This design was run with modified .lib files in place of the original ASAP7 PDK's. Gate delays, capacitances and power were changed (see the excerpt below), so these are not the results of the original ASAP7. The PDK's .lef, .gds and wire RC files are unchanged.

==> src/rtl/rs_drive_pkg.sv <==
// Shared state encoding and command codes for the RS drive sequencer.
package rs_drive_pkg;

    typedef enum logic [1:0] {
        IDLE    = 2'd0,
        SETUP   = 2'd1,
        ENABLE  = 2'd2,
        RELEASE = 2'd3
    } state_e;

    localparam logic [1:0] CMD_HOLD    = 2'b00;
    localparam logic [1:0] CMD_SET     = 2'b01;
    localparam logic [1:0] CMD_RESET   = 2'b10;
    localparam logic [1:0] CMD_ILLEGAL = 2'b11;

endpackage

==> src/rtl/rs_fb_sync.sv <==
// Two-flop synchronizer bringing the flip-flop's Q/Q_comp into the clk domain.
// Only present when RS_FEEDBACK_CHECK_EN is defined.
`ifdef RS_FEEDBACK_CHECK_EN
module rs_fb_sync (
    input  logic       clk,
    input  logic       rst_n,
    input  logic [1:0] async_i,
    output logic [1:0] sync_o
);

    logic [1:0] meta_q;
    logic [1:0] sync_q;

    always_ff @(posedge clk) begin
        if (!rst_n) begin
            meta_q <= '0;
            sync_q <= '0;
        end else begin
            meta_q <= async_i;
            sync_q <= meta_q;
        end
    end

    assign sync_o = sync_q;

endmodule
`endif

==> src/rtl/rs_drive_sequencer.sv <==
// Sequences SET/RESET/HOLD commands into setup/enable/release R,S,enable waveforms; ready only in IDLE.
// RS_FEEDBACK_CHECK_EN adds synchronized Q/Q_comp feedback checking with a sticky fb_err.
module rs_drive_sequencer
    import rs_drive_pkg::*;
#(
    parameter int unsigned CNT_W     = 4,
    parameter int unsigned SETUP_CYC = 2,
    parameter int unsigned EN_CYC    = 2,
    parameter int unsigned REL_CYC   = 1
) (
    input  logic       clk,
    input  logic       rst_n,
    input  logic       cmd_valid,
    input  logic [1:0] cmd,
    output logic       cmd_ready,
    output logic       R,
    output logic       S,
    output logic       enable,
    output logic       busy,
    output logic       exp_q,
    output logic       cmd_err
`ifdef RS_FEEDBACK_CHECK_EN
    ,
    input  logic       q_fb,
    input  logic       qc_fb,
    output logic       fb_err
`endif
);

    localparam logic [CNT_W-1:0] SETUP_LD = CNT_W'(SETUP_CYC - 1);
    localparam logic [CNT_W-1:0] EN_LD    = CNT_W'(EN_CYC - 1);
    localparam logic [CNT_W-1:0] REL_LD   = CNT_W'(REL_CYC - 1);

    state_e           state_q, state_d;
    logic [CNT_W-1:0] cnt_q, cnt_d;
    logic [1:0]       cmd_q, cmd_d;
    logic             r_q, r_d;
    logic             s_q, s_d;
    logic             en_q, en_d;
    logic             busy_q, busy_d;
    logic             rdy_q, rdy_d;
    logic             expq_q, expq_d;
    logic             err_q, err_d;

    always_comb begin
        state_d = state_q;
        cnt_d   = cnt_q;
        cmd_d   = cmd_q;
        r_d     = r_q;
        s_d     = s_q;
        expq_d  = expq_q;
        err_d   = 1'b0;
        case (state_q)
            IDLE: begin
                if (cmd_valid && rdy_q) begin
                    if (cmd == CMD_ILLEGAL) begin
                        err_d = 1'b1;
                    end else begin
                        state_d = SETUP;
                        cnt_d   = SETUP_LD;
                        cmd_d   = cmd;
                        s_d     = (cmd == CMD_SET);
                        r_d     = (cmd == CMD_RESET);
                    end
                end
            end
            SETUP: begin
                if (cnt_q == '0) begin
                    state_d = ENABLE;
                    cnt_d   = EN_LD;
                end else begin
                    cnt_d = cnt_q - CNT_W'(1);
                end
            end
            ENABLE: begin
                if (cnt_q == '0) begin
                    state_d = RELEASE;
                    cnt_d   = REL_LD;
                    if (cmd_q == CMD_SET) begin
                        expq_d = 1'b1;
                    end else if (cmd_q == CMD_RESET) begin
                        expq_d = 1'b0;
                    end
                end else begin
                    cnt_d = cnt_q - CNT_W'(1);
                end
            end
            RELEASE: begin
                if (cnt_q == '0) begin
                    state_d = IDLE;
                    r_d     = 1'b0;
                    s_d     = 1'b0;
                end else begin
                    cnt_d = cnt_q - CNT_W'(1);
                end
            end
            default: state_d = IDLE;
        endcase
        // Status outputs are registered images of the next state.
        en_d   = (state_d == ENABLE);
        busy_d = (state_d != IDLE);
        rdy_d  = (state_d == IDLE);
    end

    always_ff @(posedge clk) begin
        if (!rst_n) begin
            state_q <= IDLE;
            cnt_q   <= '0;
            cmd_q   <= CMD_HOLD;
            r_q     <= 1'b0;
            s_q     <= 1'b0;
            en_q    <= 1'b0;
            busy_q  <= 1'b0;
            rdy_q   <= 1'b1;
            expq_q  <= 1'b0;
            err_q   <= 1'b0;
        end else begin
            state_q <= state_d;
            cnt_q   <= cnt_d;
            cmd_q   <= cmd_d;
            r_q     <= r_d;
            s_q     <= s_d;
            en_q    <= en_d;
            busy_q  <= busy_d;
            rdy_q   <= rdy_d;
            expq_q  <= expq_d;
            err_q   <= err_d;
        end
    end

    assign cmd_ready = rdy_q;
    assign R         = r_q;
    assign S         = s_q;
    assign enable    = en_q;
    assign busy      = busy_q;
    assign exp_q     = expq_q;
    assign cmd_err   = err_q;

`ifdef RS_FEEDBACK_CHECK_EN
    logic [1:0] fb_sync;
    logic       seen_q, seen_d;
    logic       fb_err_q, fb_err_d;
    logic       chk_pt;

    rs_fb_sync u_fb_sync (
        .clk     (clk),
        .rst_n   (rst_n),
        .async_i ({q_fb, qc_fb}),
        .sync_o  (fb_sync)
    );

    // HOLD leaves the latch untouched, so it is only checkable once a SET/RESET has defined it.
    assign chk_pt = (state_q == RELEASE) && (cnt_q == '0) && ((cmd_q != CMD_HOLD) || seen_q);

    always_comb begin
        seen_d   = seen_q;
        fb_err_d = fb_err_q;
        if (chk_pt) begin
            if ((fb_sync[1] != expq_q) || (fb_sync[1] == fb_sync[0])) begin
                fb_err_d = 1'b1;
            end
            if (cmd_q != CMD_HOLD) begin
                seen_d = 1'b1;
            end
        end
    end

    always_ff @(posedge clk) begin
        if (!rst_n) begin
            seen_q   <= 1'b0;
            fb_err_q <= 1'b0;
        end else begin
            seen_q   <= seen_d;
            fb_err_q <= fb_err_d;
        end
    end

    assign fb_err = fb_err_q;
`endif

endmodule

==> config.mk <==
export PLATFORM = asap7
export DESIGN_NAME = rs_drive_sequencer
export DESIGN_NICKNAME = d
export VERILOG_FILES = /design/src/rtl/rs_drive_pkg.sv /design/src/rtl/rs_fb_sync.sv /design/src/rtl/rs_drive_sequencer.sv
export SDC_FILE = /design/constraint.sdc
export NUM_CORES = 1
export LEC_CHECK = 0
export BUFFER_PORTS_ARGS = -buffer_cell BUFx2_ASAP7_75t_R
export CORE_MARGIN = 3
export CORE_UTILIZATION = 41
export CORNER = TC
export DETAILED_ROUTE_END_ITERATION = 7
export MAX_ROUTING_LAYER = M5
export PLACE_DENSITY_LB_ADDON = 0.2
export SLEW_MARGIN = 0
export SYNTH_ARGS = -nofsm -noshare
export SYNTH_HDL_FRONTEND = slang
export SYNTH_SLANG_ARGS = --single-unit
export TC_NLDM_LIB_FILES = /design/modified/asap7sc7p5t_AO_RVT_TT_nldm_211120.lib /design/modified/asap7sc7p5t_INVBUF_RVT_TT_nldm_220122.lib /design/modified/asap7sc7p5t_OA_RVT_TT_nldm_211120.lib /design/modified/asap7sc7p5t_SIMPLE_RVT_TT_nldm_211120.lib /design/modified/asap7sc7p5t_SEQ_RVT_TT_nldm_220123.lib
==> constraint.sdc <==
# times in ps, capacitances in fF
create_clock -name clk -period 440 [get_ports clk]
set_clock_uncertainty 5 [all_clocks]
set_input_delay 44 -clock clk [delete_from_list [all_inputs] [get_ports clk]]
set_output_delay 44 -clock clk [all_outputs]
set_load 1 [all_outputs]
==> asap7_excerpts/config.mk <==
# From asap7/config.mk (excerpt)
# A value set with ?= is a default, which the design's own settings replace.
export DONT_USE_CELLS          = *x1p*_ASAP7* *xp*_ASAP7*
export DONT_USE_CELLS          += SDF* ICG*
export PLACE_DENSITY ?= 0.60
export MIN_ROUTING_LAYER       ?= M2
export MIN_CLK_ROUTING_LAYER   ?= M4
export MAX_ROUTING_LAYER       ?= M7
==> asap7_excerpts/tech.lef <==
# From asap7/lef/asap7_tech_1x_201209.lef (excerpt)
LAYER M1
  TYPE ROUTING ;
  DIRECTION VERTICAL ;
  PITCH 0.036 ;
  WIDTH 0.018 ;
END M1
LAYER M2
  TYPE ROUTING ;
  DIRECTION HORIZONTAL ;
  WIDTH 0.018 ;
  PITCH 0.045 0.036 ;
END M2
LAYER M3
  TYPE ROUTING ;
  DIRECTION VERTICAL ;
  PITCH 0.036 ;
  WIDTH 0.018 ;
END M3
LAYER M4
  TYPE ROUTING ;
  DIRECTION HORIZONTAL ;
  PITCH 0.048 ;
  WIDTH 0.024 ;
END M4
LAYER M5
  TYPE ROUTING ;
  DIRECTION VERTICAL ;
  PITCH 0.048 ;
  WIDTH 0.024 ;
END M5
LAYER M6
  TYPE ROUTING ;
  DIRECTION HORIZONTAL ;
  PITCH 0.064 ;
  WIDTH 0.032 ;
END M6
LAYER M7
  TYPE ROUTING ;
  DIRECTION VERTICAL ;
  PITCH 0.064 ;
  WIDTH 0.032 ;
  TYPE ROUTING ;
  DIRECTION VERTICAL ;
END M7
# From asap7/lef/asap7sc7p5t_28_R_1x_220121a.lef (excerpt)
SITE asap7sc7p5t
  CLASS CORE ;
  SIZE 0.054 BY 0.270 ;
END asap7sc7p5t
==> asap7_excerpts/setRC.tcl <==
# From asap7/setRC.tcl (excerpt)
# kohm/um and fF/um, for estimates until the routed wires are extracted.
set_layer_rc -layer M2 -resistance 4.62311E-02 -capacitance 1.84542E-01
set_layer_rc -layer M3 -resistance 3.63251E-02 -capacitance 1.53955E-01
set_layer_rc -layer M4 -resistance 2.03083E-02 -capacitance 1.89434E-01
set_layer_rc -layer M5 -resistance 1.93005E-02 -capacitance 1.71593E-01
set_layer_rc -layer M6 -resistance 1.18619E-02 -capacitance 1.76146E-01
set_layer_rc -layer M7 -resistance 1.25311E-02 -capacitance 1.47030E-01
set_wire_rc -signal -resistance 3.23151E-02 -capacitance 1.73323E-01
set_wire_rc -clock -resistance 5.13971E-02 -capacitance 1.44549E-01
==> asap7_excerpts/modified/cells.lib <==
/* modified .lib (not the original values) */
/* An excerpt, not the whole library; the values are the modified ones that the flow read. Cells:
   for some kinds of gate, the type with the most total area after synthesis of the first run. It
   also covers part of the worst setup path after synthesis of the first run. Delay tables are given
   for some arcs of that path, cut to the rows and columns near its slews and loads. The other
   tables are samples, cut to their first index points. Units and nominal conditions, the same in
   each file, are given once. Everything else is left out. */
/* /design/modified/asap7sc7p5t_AO_RVT_TT_nldm_211120.lib (modified) */
library (asap7sc7p5t_AO_RVT_TT_nldm_211120) {
  delay_model : table_lookup;
  capacitive_load_unit (1,ff);
  leakage_power_unit : "1pW";
  time_unit : "1ps";
  voltage_unit : "1V";
  nom_voltage : 0.7;
  lu_table_template (delay_template_7x7_x1) {
    variable_1 : input_net_transition;
    variable_2 : total_output_net_capacitance;
  }
  cell (AOI21x1_ASAP7_75t_R) {
    area : 0.11664;
    leakage_power () {
      value : 158.699;
    }
    pin (Y) {
      direction : output;
      function : "(!A1 * !B) + (!A2 * !B)";
      max_capacitance : 23.04;
      timing () {
        related_pin : "A2";
        timing_sense : negative_unate;
        timing_type : combinational;
        cell_rise (delay_template_7x7_x1) {
          index_1 ("20, 40");
          index_2 ("0.36, 0.72");
          values ( \
            "16.2098, 18.3512", \
            "20.3766, 22.9793" \
          );
        }
      }
    }
    pin (A1) {
      direction : input;
      capacitance : 0.901141;
    }
    pin (A2) {
      direction : input;
      capacitance : 0.780264;
    }
    pin (B) {
      direction : input;
      capacitance : 0.91884;
    }
  }
}
/* /design/modified/asap7sc7p5t_INVBUF_RVT_TT_nldm_220122.lib (modified) */
library (asap7sc7p5t_INVBUF_RVT_TT_nldm_211120) {
  lu_table_template (delay_template_7x7_x1) {
    variable_1 : input_net_transition;
    variable_2 : total_output_net_capacitance;
  }
  power_lut_template (power_template_7x7_x1) {
    variable_1 : input_transition_time;
    variable_2 : total_output_net_capacitance;
  }
  cell (BUFx6f_ASAP7_75t_R) {
    area : 0.1458;
    leakage_power () {
      value : 630.279;
    }
    pin (Y) {
      direction : output;
      function : "A";
      max_capacitance : 184.32;
      timing () {
        related_pin : "A";
        timing_sense : positive_unate;
        timing_type : combinational;
        cell_rise (delay_template_7x7_x1) {
          index_1 ("10, 20, 40");
          index_2 ("5.76, 11.52, 23.04");
          values ( \
            "37.1077, 45.4971, 61.152", \
            "43.6004, 51.955, 67.5958", \
            "53.5657, 62.0121, 77.7311" \
          );
        }
      }
    }
    pin (A) {
      direction : input;
      capacitance : 1.07055;
    }
  }
  cell (INVx1_ASAP7_75t_R) {
    area : 0.04374;
    leakage_power () {
      value : 49.624;
    }
    pin (Y) {
      direction : output;
      function : "!A";
      max_capacitance : 46.08;
      timing () {
        related_pin : "A";
        timing_sense : negative_unate;
        timing_type : combinational;
        cell_rise (delay_template_7x7_x1) {
          index_1 ("5, 10, 20");
          index_2 ("0.72, 1.44, 2.88");
          values ( \
            "7.94322, 11.3174, 17.9118", \
            "10.0043, 13.3583, 19.9098", \
            "13.3322, 17.5589, 24.3393" \
          );
        }
      }
      internal_power () {
        related_pin : "A";
        rise_power (power_template_7x7_x1) {
          index_1 ("5, 10");
          index_2 ("0.72, 1.44");
          values ( \
            "0.106987, 0.109786", \
            "0.102289, 0.104929" \
          );
        }
      }
    }
    pin (A) {
      direction : input;
      capacitance : 0.626127;
    }
  }
}
/* /design/modified/asap7sc7p5t_OA_RVT_TT_nldm_211120.lib (modified) */
library (asap7sc7p5t_OA_RVT_TT_nldm_211120) {
  lu_table_template (delay_template_7x7_x1) {
    variable_1 : input_net_transition;
    variable_2 : total_output_net_capacitance;
  }
  power_lut_template (power_template_7x7_x1) {
    variable_1 : input_transition_time;
    variable_2 : total_output_net_capacitance;
  }
  cell (OA21x2_ASAP7_75t_R) {
    area : 0.10206;
    leakage_power () {
      value : 204.495;
    }
    pin (Y) {
      direction : output;
      function : "(A1 * B) + (A2 * B)";
      max_capacitance : 92.16;
      timing () {
        related_pin : "A1";
        timing_sense : positive_unate;
        timing_type : combinational;
        cell_rise (delay_template_7x7_x1) {
          index_1 ("5, 10");
          index_2 ("1.44, 2.88");
          values ( \
            "28.3971, 33.3621", \
            "30.4447, 35.4063" \
          );
        }
      }
      internal_power () {
        related_pin : "B";
        when : "(!A1 * A2)";
        rise_power (power_template_7x7_x1) {
          index_1 ("5, 10");
          index_2 ("1.44, 2.88");
          values ( \
            "0.176781, 0.185324", \
            "0.173012, 0.181298" \
          );
        }
      }
    }
    pin (A1) {
      direction : input;
      capacitance : 0.654527;
    }
    pin (A2) {
      direction : input;
      capacitance : 0.690171;
    }
    pin (B) {
      direction : input;
      capacitance : 0.675732;
    }
  }
}
/* /design/modified/asap7sc7p5t_SIMPLE_RVT_TT_nldm_211120.lib (modified) */
library (asap7sc7p5t_SIMPLE_RVT_TT_nldm_211120) {
  lu_table_template (delay_template_7x7_x1) {
    variable_1 : input_net_transition;
    variable_2 : total_output_net_capacitance;
  }
  cell (AND3x1_ASAP7_75t_R) {
    area : 0.08748;
    leakage_power () {
      value : 126.958;
    }
    pin (Y) {
      direction : output;
      function : "(A * B * C)";
      max_capacitance : 46.08;
      timing () {
        related_pin : "A";
        timing_sense : positive_unate;
        timing_type : combinational;
        cell_rise (delay_template_7x7_x1) {
          index_1 ("5, 10");
          index_2 ("0.72, 1.44");
          values ( \
            "24.7506, 29.0247", \
            "26.2149, 30.5424" \
          );
        }
      }
    }
    pin (A) {
      direction : input;
      capacitance : 0.560267;
    }
    pin (B) {
      direction : input;
      capacitance : 0.525364;
    }
    pin (C) {
      direction : input;
      capacitance : 0.524675;
    }
  }
  cell (NAND2x1_ASAP7_75t_R) {
    area : 0.08748;
    leakage_power () {
      value : 179.734;
    }
    pin (Y) {
      direction : output;
      function : "(!A) + (!B)";
      max_capacitance : 46.08;
    }
    pin (A) {
      direction : input;
      capacitance : 0.970379;
    }
    pin (B) {
      direction : input;
      capacitance : 0.970524;
    }
  }
  cell (NAND2x2_ASAP7_75t_R) {
    area : 0.1458;
    pin (Y) {
      direction : output;
      function : "(!A) + (!B)";
      max_capacitance : 92.16;
      timing () {
        related_pin : "A";
        timing_sense : negative_unate;
        timing_type : combinational;
        cell_fall (delay_template_7x7_x1) {
          index_1 ("10, 20, 40");
          index_2 ("1.44, 2.88, 5.76");
          values ( \
            "14.6276, 18.1978, 25.1828", \
            "17.5751, 21.7673, 29.2708", \
            "21.8276, 27.0241, 35.8454" \
          );
        }
      }
    }
    pin (A) {
      direction : input;
      capacitance : 1.88361;
    }
    pin (B) {
      direction : input;
      capacitance : 1.99873;
    }
  }
  cell (NOR2x1_ASAP7_75t_R) {
    area : 0.08748;
    leakage_power () {
      value : 114.067;
    }
    pin (Y) {
      direction : output;
      function : "(!A * !B)";
      max_capacitance : 46.08;
      timing () {
        related_pin : "A";
        timing_sense : negative_unate;
        timing_type : combinational;
        cell_rise (delay_template_7x7_x1) {
          index_1 ("5, 10");
          index_2 ("0.72, 1.44, 2.88");
          values ( \
            "10.7305, 13.9744, 20.3647", \
            "12.469, 15.7384, 22.162" \
          );
        }
      }
    }
    pin (A) {
      direction : input;
      capacitance : 0.831129;
    }
    pin (B) {
      direction : input;
      capacitance : 0.844259;
    }
  }
  cell (OR3x2_ASAP7_75t_R) {
    area : 0.10206;
    pin (Y) {
      direction : output;
      function : "(A) + (B) + (C)";
      max_capacitance : 92.16;
      timing () {
        related_pin : "C";
        timing_sense : positive_unate;
        timing_type : combinational;
        cell_fall (delay_template_7x7_x1) {
          index_1 ("20, 40, 80");
          index_2 ("2.88, 5.76");
          values ( \
            "77.9216, 90.1193", \
            "85.0623, 97.2311", \
            "96.4456, 109.007" \
          );
        }
      }
    }
    pin (A) {
      direction : input;
      capacitance : 0.479083;
    }
    pin (B) {
      direction : input;
      capacitance : 0.446401;
    }
    pin (C) {
      direction : input;
      capacitance : 0.470181;
    }
  }
  cell (OR5x1_ASAP7_75t_R) {
    area : 0.11664;
    leakage_power () {
      value : 106.783;
    }
    pin (Y) {
      direction : output;
      function : "(A) + (B) + (C) + (D) + (E)";
      max_capacitance : 46.08;
      timing () {
        related_pin : "C";
        timing_sense : positive_unate;
        timing_type : combinational;
        cell_fall (delay_template_7x7_x1) {
          index_1 ("20, 40");
          index_2 ("0.72, 1.44, 2.88");
          values ( \
            "84.9377, 93.2858, 106.677", \
            "92.0412, 100.434, 113.783" \
          );
        }
      }
    }
    pin (A) {
      direction : input;
      capacitance : 0.418495;
    }
    pin (B) {
      direction : input;
      capacitance : 0.38043;
    }
    pin (C) {
      direction : input;
      capacitance : 0.379085;
    }
    pin (D) {
      direction : input;
      capacitance : 0.379595;
    }
    pin (E) {
      direction : input;
      capacitance : 0.409815;
    }
  }
}
/* /design/modified/asap7sc7p5t_SEQ_RVT_TT_nldm_220123.lib (modified) */
library (asap7sc7p5t_SEQ_RVT_TT_nldm_220123) {
  lu_table_template (delay_template_7x7) {
    variable_1 : input_net_transition;
    variable_2 : total_output_net_capacitance;
  }
  power_lut_template (passive_power_template_7x1) {
    variable_1 : input_transition_time;
  }
  cell (DFFHQNx1_ASAP7_75t_R) {
    area : 0.2916;
    leakage_power () {
      value : 243.521;
    }
    pin (QN) {
      direction : output;
      function : "IQN";
      max_capacitance : 46.08;
      timing () {
        related_pin : "CLK";
        timing_sense : non_unate;
        timing_type : rising_edge;
        cell_rise (delay_template_7x7) {
          index_1 ("5, 10");
          index_2 ("0.72, 1.44, 2.88");
          values ( \
            "66.5776, 73.4971, 84.7668", \
            "69.028, 75.9554, 87.2275" \
          );
        }
      }
    }
    pin (CLK) {
      direction : input;
      capacitance : 0.488978;
      internal_power () {
        when : "(!D * !QN)";
        fall_power (passive_power_template_7x1) {
          index_1 ("5, 10");
          values ( \
            "0.413163, 0.410692" \
          );
        }
      }
    }
    pin (D) {
      direction : input;
      capacitance : 0.575587;
    }
    ff (IQN,IQNN) {
      clocked_on : "CLK";
      next_state : "!D";
    }
  }
}
The following results are with the modified .lib, not the original.
# ---- After elaboration in Yosys (flattened, before gate mapping)
# Index checks and enable logic that the tools add are counted.
dict set report totals {
  input_bits 5
  ff_bits 15
  output_inout_bits 7
}
dict set report classes {
  mux 22
  n_reduce_logical 12
  n_addsub 1
  n_eq_ne 13
  n_bitwise 1
}
# operator n
set ops {}
lappend ops {{4-bit two-way mux} 5}
lappend ops {{4-bit one-hot mux with 4 select lines} 1}
lappend ops {{2-bit equality test, second input constant} 6}
lappend ops {{3-bit AND reduction} 4}
lappend ops {{2-bit two-way mux} 5}
lappend ops {{1-bit two-way mux} 8}
lappend ops {{2-bit inequality test, second input constant} 4}
lappend ops {{2-bit one-hot mux with 4 select lines} 1}
lappend ops {{2-bit by 1-bit equality test with 1-bit output, second input constant} 3}
lappend ops {{2-bit nonzero test} 3}
lappend ops {{2-bit zero test} 2}
lappend ops {{4-bit zero test} 1}
lappend ops {{1-bit one-hot mux with 2 select lines} 2}
lappend ops {{4-bit AND reduction} 1}
lappend ops {{4-bit by 1-bit subtractor with 4-bit output, second input constant} 1}
lappend ops {{1-bit logical AND} 1}
lappend ops {{1-bit inverter} 1}

# ---- Logic depth before layout (Yosys ltp)
# Gate-level depths: netlist of the first run.
dict set report depth {
  ltp_word 5
  depth_mapped 5
  depth_no_buf 4
}

# ---- Worst setup path before layout of the first run
# No wires, ideal clock.
dict set report synth_timing {
  kind {register to register}
  startpoint {reg state_q[1]}
  endpoint {reg r_q, in the netlist R}
  setup_ps 30.3
  path_stages_with_launch 6
  n_path_buf 1
  arrival_ps 333.6
  path_slack_ps 71.2
  path_cell_list {DFFHQNx1 -> BUFx6f -> NAND2x2 -> OR3x2 -> OR5x1 -> AOI21x1}
}
dict set report synth_via {
  elab_chain_len 3
  word_cells_on_any_way 8
}
# item line_no
set synth_rtl {}
lappend synth_rtl {{from (decl)} rs_drive_sequencer.sv:34} ;# state_e state_q, state_d;
lappend synth_rtl {{from (signal assigned)} rs_drive_sequencer.sv:118} ;# state_q <= state_d;
lappend synth_rtl {{2-bit equality test / 2-bit zero test (equally long branches)} rs_drive_sequencer.sv:53} ;# case (state_q)
lappend synth_rtl {{2-bit inequality test (no source line) / 2-bit nonzero test (equally long branches)} n/a}
lappend synth_rtl {{4-bit AND reduction (no source line)} n/a}
lappend synth_rtl {{to (signal assigned)} rs_drive_sequencer.sv:121} ;# r_q <= r_d;
lappend synth_rtl {{to (decl)} rs_drive_sequencer.sv:37} ;# logic r_q, r_d;
# Several ways; a longest one is shown, not always the timed one.
# A chain may end at the register's enable or synchronous reset.

# ---- Worst setup path in the final report of the first run
dict set report layout_timing {
  startpoint {reg state_q[0]}
  endpoint {reg r_q, in the netlist R}
}
# Same word-level chain as after synthesis.

# ---- The excerpt's cells in the synthesized netlist of the first run
# cell_type n area_um2
set synth_cells_by_type {}
lappend synth_cells_by_type {DFFHQNx1 15 4.374}
lappend synth_cells_by_type {INVx1 18 0.787}
lappend synth_cells_by_type {OA21x2 6 0.612}
lappend synth_cells_by_type {AOI21x1 5 0.583}
lappend synth_cells_by_type {AND3x1 5 0.437}
lappend synth_cells_by_type {BUFx6f 2 0.292}
lappend synth_cells_by_type {NAND2x1 3 0.262}
lappend synth_cells_by_type {OR5x1 2 0.233}
lappend synth_cells_by_type {NAND2x2 1 0.146}
lappend synth_cells_by_type {OR3x2 1 0.102}
lappend synth_cells_by_type {NOR2x1 1 0.087}
lappend synth_cells_by_type {{other types (16)} 26 3.062}
lappend synth_cells_by_type {total 85 10.979}

# ---- Slew, load and delay along the worst setup path after synthesis of the first run
# No wires, ideal clock.
dict set report synth_path_start {
  kind {register to register}
  launch_clk_at_ps 0.0
}
# cell_type arc edge_in_out input_slew_ps fanout load_fF cell_delay_ps
set synth_path_arcs {}
lappend synth_path_arcs {DFFHQNx1 {CLK to QN} {rise to rise} 0.0 1 1.07 67.5}
lappend synth_path_arcs {BUFx6f {A to Y} {rise to rise} 30.2 9 6.19 49.3}
lappend synth_path_arcs {NAND2x2 {A to Y} {rise to fall} 27.4 4 2.18 21.5}
lappend synth_path_arcs {OR3x2 {C to Y} {fall to fall} 33.1 5 3.10 83.5}
lappend synth_path_arcs {OR5x1 {C to Y} {fall to fall} 37.6 1 0.78 91.9}
lappend synth_path_arcs {AOI21x1 {A2 to Y} {fall to rise} 30.7 1 0.58 19.9}
dict set report synth_path_end {
  arrival_ps 333.6
  required_time_ps 404.7
  path_slack_ps 71.2
}

The following results are with the modified .lib, not the original.
==> results of run 1 <==
## kinds of logic (layout without fill, tap and decap cells)
family	Yosys count	in the layout	share of synthesized area [%]
buffers and inverters	23	36	12.0
and+or+nand+nor	21	21	19.7
DFF	15	15	39.8
AOI/OAI and AO/OA	26	26	28.6
## worst register-to-register path, stage by stage (launching register included)
cell and delay [ps]:
DFFHQNx1 102, NAND2x2 29, OR3x2 87, OR5x1 95, AOI21x1 21
## per-layer routing
metal	vias to the layer above	global-route usage [%]
M7	-	-
M6	0	-
M5	0	0.842
M4	11	1.61
M3	30	3.65
M2	379	3.89
M1	321	-
## worst paths after layout
path                                       startpoint                    end  cells after the start  slack, ps
worst min-delay path                        cmd_valid     cmd_err$_SDFF_PN0_                      3          2
worst max register to register  state_q[0]$_SDFF_PN0_         R$_SDFFE_PN0P_                      4         79
worst max-delay path            state_q[0]$_SDFF_PN0_         R$_SDFFE_PN0P_                      4         79
worst min register to register  cnt_q[3]$_SDFFE_PN0P_  cnt_q[3]$_SDFFE_PN0P_                      1         84
## power by group through the flow
stage	clock network (mW)	registers (mW)	logic, mW
floorplan	0	0.0369	0.0269
global placement	0	0.0384	0.0294
detailed placement	0	0.0384	0.0294
CTS	0.0209	0.0370	0.0296
global route	0.0222	0.0372	0.0313
finish	0.0208	0.0370	0.0294
## layout by cell type (no fill, tap or decap)
cell type / netlist / final
INVx1: 18 / 18
DFFHQNx1: 15 / 15
BUFx2: 2 / 15
OA21x2: 6 / 6
AOI21x1: 5 / 5
AND3x1: 5 / 5
AO21x1: 4 / 4
NAND2x1: 3 / 3
OA211x2: 3 / 3
AND4x2: 2 / 2
AO221x2: 2 / 2
AND2x2: 2 / 2
OR5x1: 2 / 2
AND4x1: 2 / 2
BUFx3: 1 / 2
NOR2x1: 1 / 1
NAND2x2: 1 / 1
OR3x2: 1 / 1
AO31x2: 1 / 1
NAND3x1: 1 / 1
AO221x1: 1 / 1
AO22x1: 1 / 1
AND5x1: 1 / 1
AO32x1: 1 / 1
AOI211x1: 1 / 1
OAI21x1: 1 / 1
INVx2: 0 / 1
## final cells by class
class / count / area [um2] / area share, %
multi-input cells: 47 / 5.29 / 41.3
clock inverters: 1 / 0.0583 / 0.455
flip-flops and latches: 15 / 4.37 / 34.1
inverters: 18 / 0.787 / 6.14
well taps: 36 / 1.05 / 8.18
clock buffers: 3 / 0.219 / 1.70
repair buffers: 14 / 1.05 / 8.18
==> impl_results.md, run 1 <==
- Worst Hold Slack: 2.04 ps
- Setup crit start kind: flop
- Power Density: 6790 nW/um2
- Post-CTS setup buffer count: 0
- Root cell of the clock tree: BUFx2
- Setup TNS: 0 ps
- Initial DRT Pass Iterations: 2
- CTS tree: done
- Iter 0 DRT Violations: 1
- Post-Synthesis Mean Instance Area: 0.129 um2
- Post-placement setup slack: 97.5 ps
- Rel. slew slack: 71.2%
- VDD IR max: 2390 uV
- Top reg by flops: cnt_q
- IO Count: 12
- First-pass GRT wire length: 316 um
- M2 wire length: 72 um
- Power Total: 0.0871 mW
- Clock sinks: 15
- Max reg flops: 4
- Critical Path, Cell by Cell: NAND2x2 -> OR3x2 -> OR5x1 -> AOI21x1
- Cts bufs inserted: 3
- Setup crit end kind: flop
- Net Switching: 0.0319 mW
- Routed length per instance: 1.48 um
- Diode count: 0
- Post_cts resized: 0
- Routed vias/inst: 5.53
- Max Slew Vio Count: 0
- Max-cap violations: 0
- DR top layer: M5
- Synth area leaders: DFFHQNx1 (40%), INVx1 (7.2%), OA21x2 (5.6%), AOI21x1 (5.3%), AND3x1 (4.0%)
- Seq pwr share: 42.4%
- GRT Util Overall: 2.63%
- Pleak: 13.0 nW
- Buffers on Ports: 11
- Via Count: 741
- Post-synth ARST share: 0%
- Final non-filler cell total: 134
- Post-Syn Area: 11.0 um2
- Clk Latency, worst-skew pair: 92 ps
- Post-synthesis register bit count: 15
- Logic pwr share: 33.7%
- Count of different cell masters after synthesis: 27
- Grt total ovfl: 0
- Post-Place Cell Area: 12.5 um2
- Clock share of power: 23.8%
- Design Area, Final: 12.8 um2
- Residual DRC: 0
- Final core occ: 51.5%
- Synth area leader: DFFHQNx1
- RSZ-0062 raised after global routing: no
- Int Pwr: 0.0553 mW
- WL M3: 94 um
- Placed insts: 129
- Switching Fraction: 36.6%
- Share of layout cells above drive strength 1: 36.7%
- Achievable Freq: 2770 MHz
- Routability cong.: 0.511
- Antenna Nets Post-Route: 0
- Worst Path Buf+Inv: 0
- Setup violators final: 0
- Period minus WS final: 361 ps
- Synth top area share: 39.8%
- Worst Max-Slew Pin Slew: 92.0 ps
- Run status: finished clean
- Layout Nets: 104
- Fill cells: 138
- Area Growth Syn to Fin: 16.9%
- Hold Fails Final Rpt: 0
- Master of the slowest instance on the critical path: DFFHQNx1
- Main flop type after synthesis: DFFHQNx1
- Setup CP Type: reg2reg
- Die area: 125 um2
- Slowest Stage Delay on Critical Path: 102 ps
- Post-detail-place hpwl: 161 um
- Critical path's top delay family: simple AND/OR/NAND/NOR gates
- Hold_buf cts: 0
- Crit path DAT: 425 ps
- Die height: 11.2 um
- Gate Count Post-Synth: 85
- Register area share after synthesis: 39.8%
- Clock Pin Slew Worst Setup and Hold Paths: 58 ps
- Final WS setup: 78.6 ps
- Number of global-route vias before repair: 679
- M4 wire len: 23 um
- Total core area: 24.9 um2
- Pin count of the biggest net entering global routing: 13
- Die width: 11.2 um
- Final wirelength: 198 um
- Clk buf depth: 2
- Critical path fanouts, max: 5
- Initial Util: 44.0%
- FP Rows: 18
- Top flop regs: cnt_q (4), cmd_q (2), state_q (2)
- CTS H-tree lvls: 1
- Syn. warnings: 1
- Syn nets: 90
- Most frequent cell after synthesis: INVx1
- CP Data Required Time: 504 ps
- Synth top cells by count: INVx1 (18), DFFHQNx1 (15), OA21x2 (6), AND3x1 (5), AOI21x1 (5)
- Worst Hold Class: in2reg
- Final Cycle Share: 82.1%
Note: power is estimated with default switching activity, not from simulation.
==> run 2, diff against run 1 <==
clock period = 380 ps   (was 440 ps; I/O delays follow)
The following results are with the modified .lib, not the original.
==> run 2 against run 1 <==
  * Sequential share of layout area shrank 1.1 points
  * Die area stayed put
  * Cell area is 3.3% higher
  * First-iteration DRC count increased to 34 times the previous value
  * Largest power group unchanged
  * Critical path depth unchanged
  * Clock power grew 32%
  * Cell count is 3.7% higher
  * Sequential cell count stayed put
  * Critical endpoint is now S$_SDFFE_PN0P_
  * Power grew 22%
  * Combinational power grew 26%
  * Via count is 7.6% higher
==> impl_results.md, run 2 (synthesized netlist as in run 1, its figures left out) <==
- Master of the slowest instance on the critical path: DFFHQNx1 (unchanged)
- Post-detail-place hpwl: 157 um (was 161 um)
- Hold-critical path endpoint: state_q[1]$_SDFF_PN0_ (was cmd_err$_SDFF_PN0_)
- Worst Hold Class: in2reg (unchanged)
- Setup crit end kind: flop (unchanged)
- RR Startpoint: state_q[0]$_SDFF_PN0_ (unchanged)
- GRT Util Overall: 2.68% (was 2.63%)
- CTS tree: done (unchanged)
- Reg-to-Reg End: S$_SDFFE_PN0P_ (was R$_SDFFE_PN0P_)
- WL M3: 89 um (was 94 um)
- First-pass GRT wire length: 330 um (was 316 um)
- CTS H-tree lvls: 1 (unchanged)
- M2 Use GR: 4.19% (was 3.89%)
- Via Count: 797 (was 741)
- Worst Hold Slack: 29.0 ps (was 2.04 ps)
- Initial Util: 44.0% (unchanged)
- Clock Pin Slew Worst Setup and Hold Paths: 55 ps (was 58 ps)
- Buffers on Ports: 11 (unchanged)
- Routed length per instance: 1.46 um (was 1.48 um)
- M3 usage: 3.36% (was 3.65%)
- Hold path cells: 3 (unchanged)
- Diode count: 0 (unchanged)
- Slowest Stage Delay on Critical Path: 102 ps (about the same)
- Power Density: 8000 nW/um2 (was 6790 nW/um2)
- Critical Path, Cell by Cell: NAND2x2 -> OR3x2 -> OR5x1 -> AOI21x1 (unchanged)
- Achievable Freq: 2770 MHz (about the same)
- Pleak: 13.9 nW (was 13.0 nW)
- Setup violators final: 0 (unchanged)
- M4 wire len: 26 um (was 23 um)
- Setup CP Type: reg2reg (unchanged)
- Die area: 125 um2 (unchanged)
- Gr busiest metal: M2 (unchanged)
- Top flop regs: cnt_q (4), cmd_q (2), state_q (2) (unchanged)
- Clock sinks: 15 (unchanged)
- Placed insts: 130 (was 129)
- Initial DRT Pass Iterations: 3 (was 2)
- Fill cells: 129 (was 138)
- Die width: 11.2 um (unchanged)
- Reg area: 4.37 um2 (unchanged)
- Top reg by flops: cnt_q (unchanged)
- IO Count: 12 (unchanged)
- Area Growth Syn to Fin: 20.7% (was 16.9%)
- Root cell of the clock tree: BUFx2 (unchanged)
- VDD IR max: 3060 uV (was 2390 uV)
- Reg2Reg Setup Slack: 19 ps (was 79 ps)
- Max-cap violations: 0 (unchanged)
- Final Cycle Share: 95.1% (was 82.1%)
- R2R depth: 4 (unchanged)
- Setup TNS: 0 ps (unchanged)
- Max reg flops: 4 (unchanged)
- M4 usage: 1.61% (unchanged)
- Area of the multi-input gates: 5.29 um2 (unchanged)
- Setup crit start kind: flop (unchanged)
- Number of global-route vias before repair: 743 (was 679)
- Cts bufs inserted: 3 (unchanged)
- Commonest non-fill, non-tap cell in the layout: BUFx2 (was INVx1)
- Commonest cells after routing, fill and taps aside: BUFx2 (19), INVx1 (18), DFFHQNx1 (15) (was INVx1 (18), DFFHQNx1 (15), BUFx2 (15))
- Period minus WS final: 361 ps (about the same)
- Grt total ovfl: 0 (unchanged)
- Max Slew Vio Count: 0 (unchanged)
- Hold Fails Final Rpt: 0 (unchanged)
- Pin count of the biggest net entering global routing: 13 (unchanged)
- Clk Latency, worst-skew pair: 92 ps (about the same)
- Share of layout cells above drive strength 1: 39.8% (was 36.7%)
- Layout Nets: 109 (was 104)
- Hold Path Origin: rst_n (was cmd_valid)
- Final non-filler cell total: 139 (was 134)
- Rel. slew slack: 71.1% (was 71.2%)
- Final wirelength: 203 um (was 198 um)
- Antenna Nets Post-Route: 0 (unchanged)
- Run status: finished clean (unchanged)
- Crit path DAT: 426 ps (was 425 ps)
- Worst Max-Slew Pin Slew: 92.5 ps (was 92.0 ps)
- Die height: 11.2 um (unchanged)
- Total core area: 24.9 um2 (unchanged)
- Routability cong.: 0.501 (was 0.511)
- Iter 0 DRT Violations: 34 (was 1)
- Clk buf depth: 2 (unchanged)
- CP Data Required Time: 445 ps (was 504 ps)
- Residual DRC: 0 (unchanged)
- M2 wire length: 76 um (was 72 um)
- FP Rows: 18 (unchanged)
- Critical path fanouts, max: 5 (unchanged)
- Routed vias/inst: 5.73 (was 5.53)
- RSZ-0062 raised after global routing: no (unchanged)
run 2: area by class of cell:
| type | instances | area share (%) |
|---|---|---|
| multi-input cells | 47 | 39.9 |
| clock buffers | 4 | 2.42 |
| well taps | 36 | 7.92 |
| inverters | 18 | 5.94 |
| flip-flops and latches | 15 | 33.0 |
| repair buffers | 19 | 10.8 |
run 2: timing repair:
action                    4_1_cts  5_1_grt
hold endpoints to repair        4        1
hold buffers                    4        1
setup buffers                   0        0
gates resized for setup         0        0
run 2: critical path: cells and delay by family, from the launching register on:
| kind | cells | cell delay, ps |
|---|---|---|
| AND/OR/NAND/NOR | 3 | 212 |
| flip-flops | 1 | 102 |
| AO/OA/AOI/OAI | 1 | 20 |
run 2: through the flow:
stage / util [%] / instance area, um2 / setup slack (ps) / power (mW)
floorplan: - / 11.0 / 11.2 / 0.0739
global placement: 50.4 / 12.6 / 40.7 / 0.0796
detailed placement: 50.4 / 12.6 / 37.1 / 0.0795
CTS: 52.9 / 13.2 / 22.4 / 0.106
global route: 53.2 / 13.3 / 12.2 / 0.111
finish: 53.2 / 13.3 / 18.8 / 0.106
run 2: power breakdown:
part           switching, mW  internal (mW)  leakage (nW)  total, mW
clock                 0.0151         0.0123         0.499     0.0274
sequential           0.00287         0.0389          3.53     0.0418
combinational         0.0190         0.0179          9.85     0.0369
total                 0.0369         0.0691          13.9      0.106
run 2: how the worst max path moves through the flow:
stage                          start             end  cells past startpoint  slack, ps
2_1_floorplan  state_q[1]$_SDFF_PN0_  R$_SDFFE_PN0P_                      5         11
3_3_place_gp   state_q[0]$_SDFF_PN0_  R$_SDFFE_PN0P_                      4         41
3_5_place_dp   state_q[0]$_SDFF_PN0_  R$_SDFFE_PN0P_                      4         37
4_1_cts        state_q[0]$_SDFF_PN0_  S$_SDFFE_PN0P_                      4         22
5_1_grt        state_q[0]$_SDFF_PN0_  S$_SDFFE_PN0P_                      4         12
6_report       state_q[0]$_SDFF_PN0_  S$_SDFFE_PN0P_                      4         19
run 2: metal layers:
metal	up-vias	share of wire, %
M1	331	-
M2	409	37
M3	45	44
M4	12	13
M5	0	5.4
M6	0	0
M7	-	0
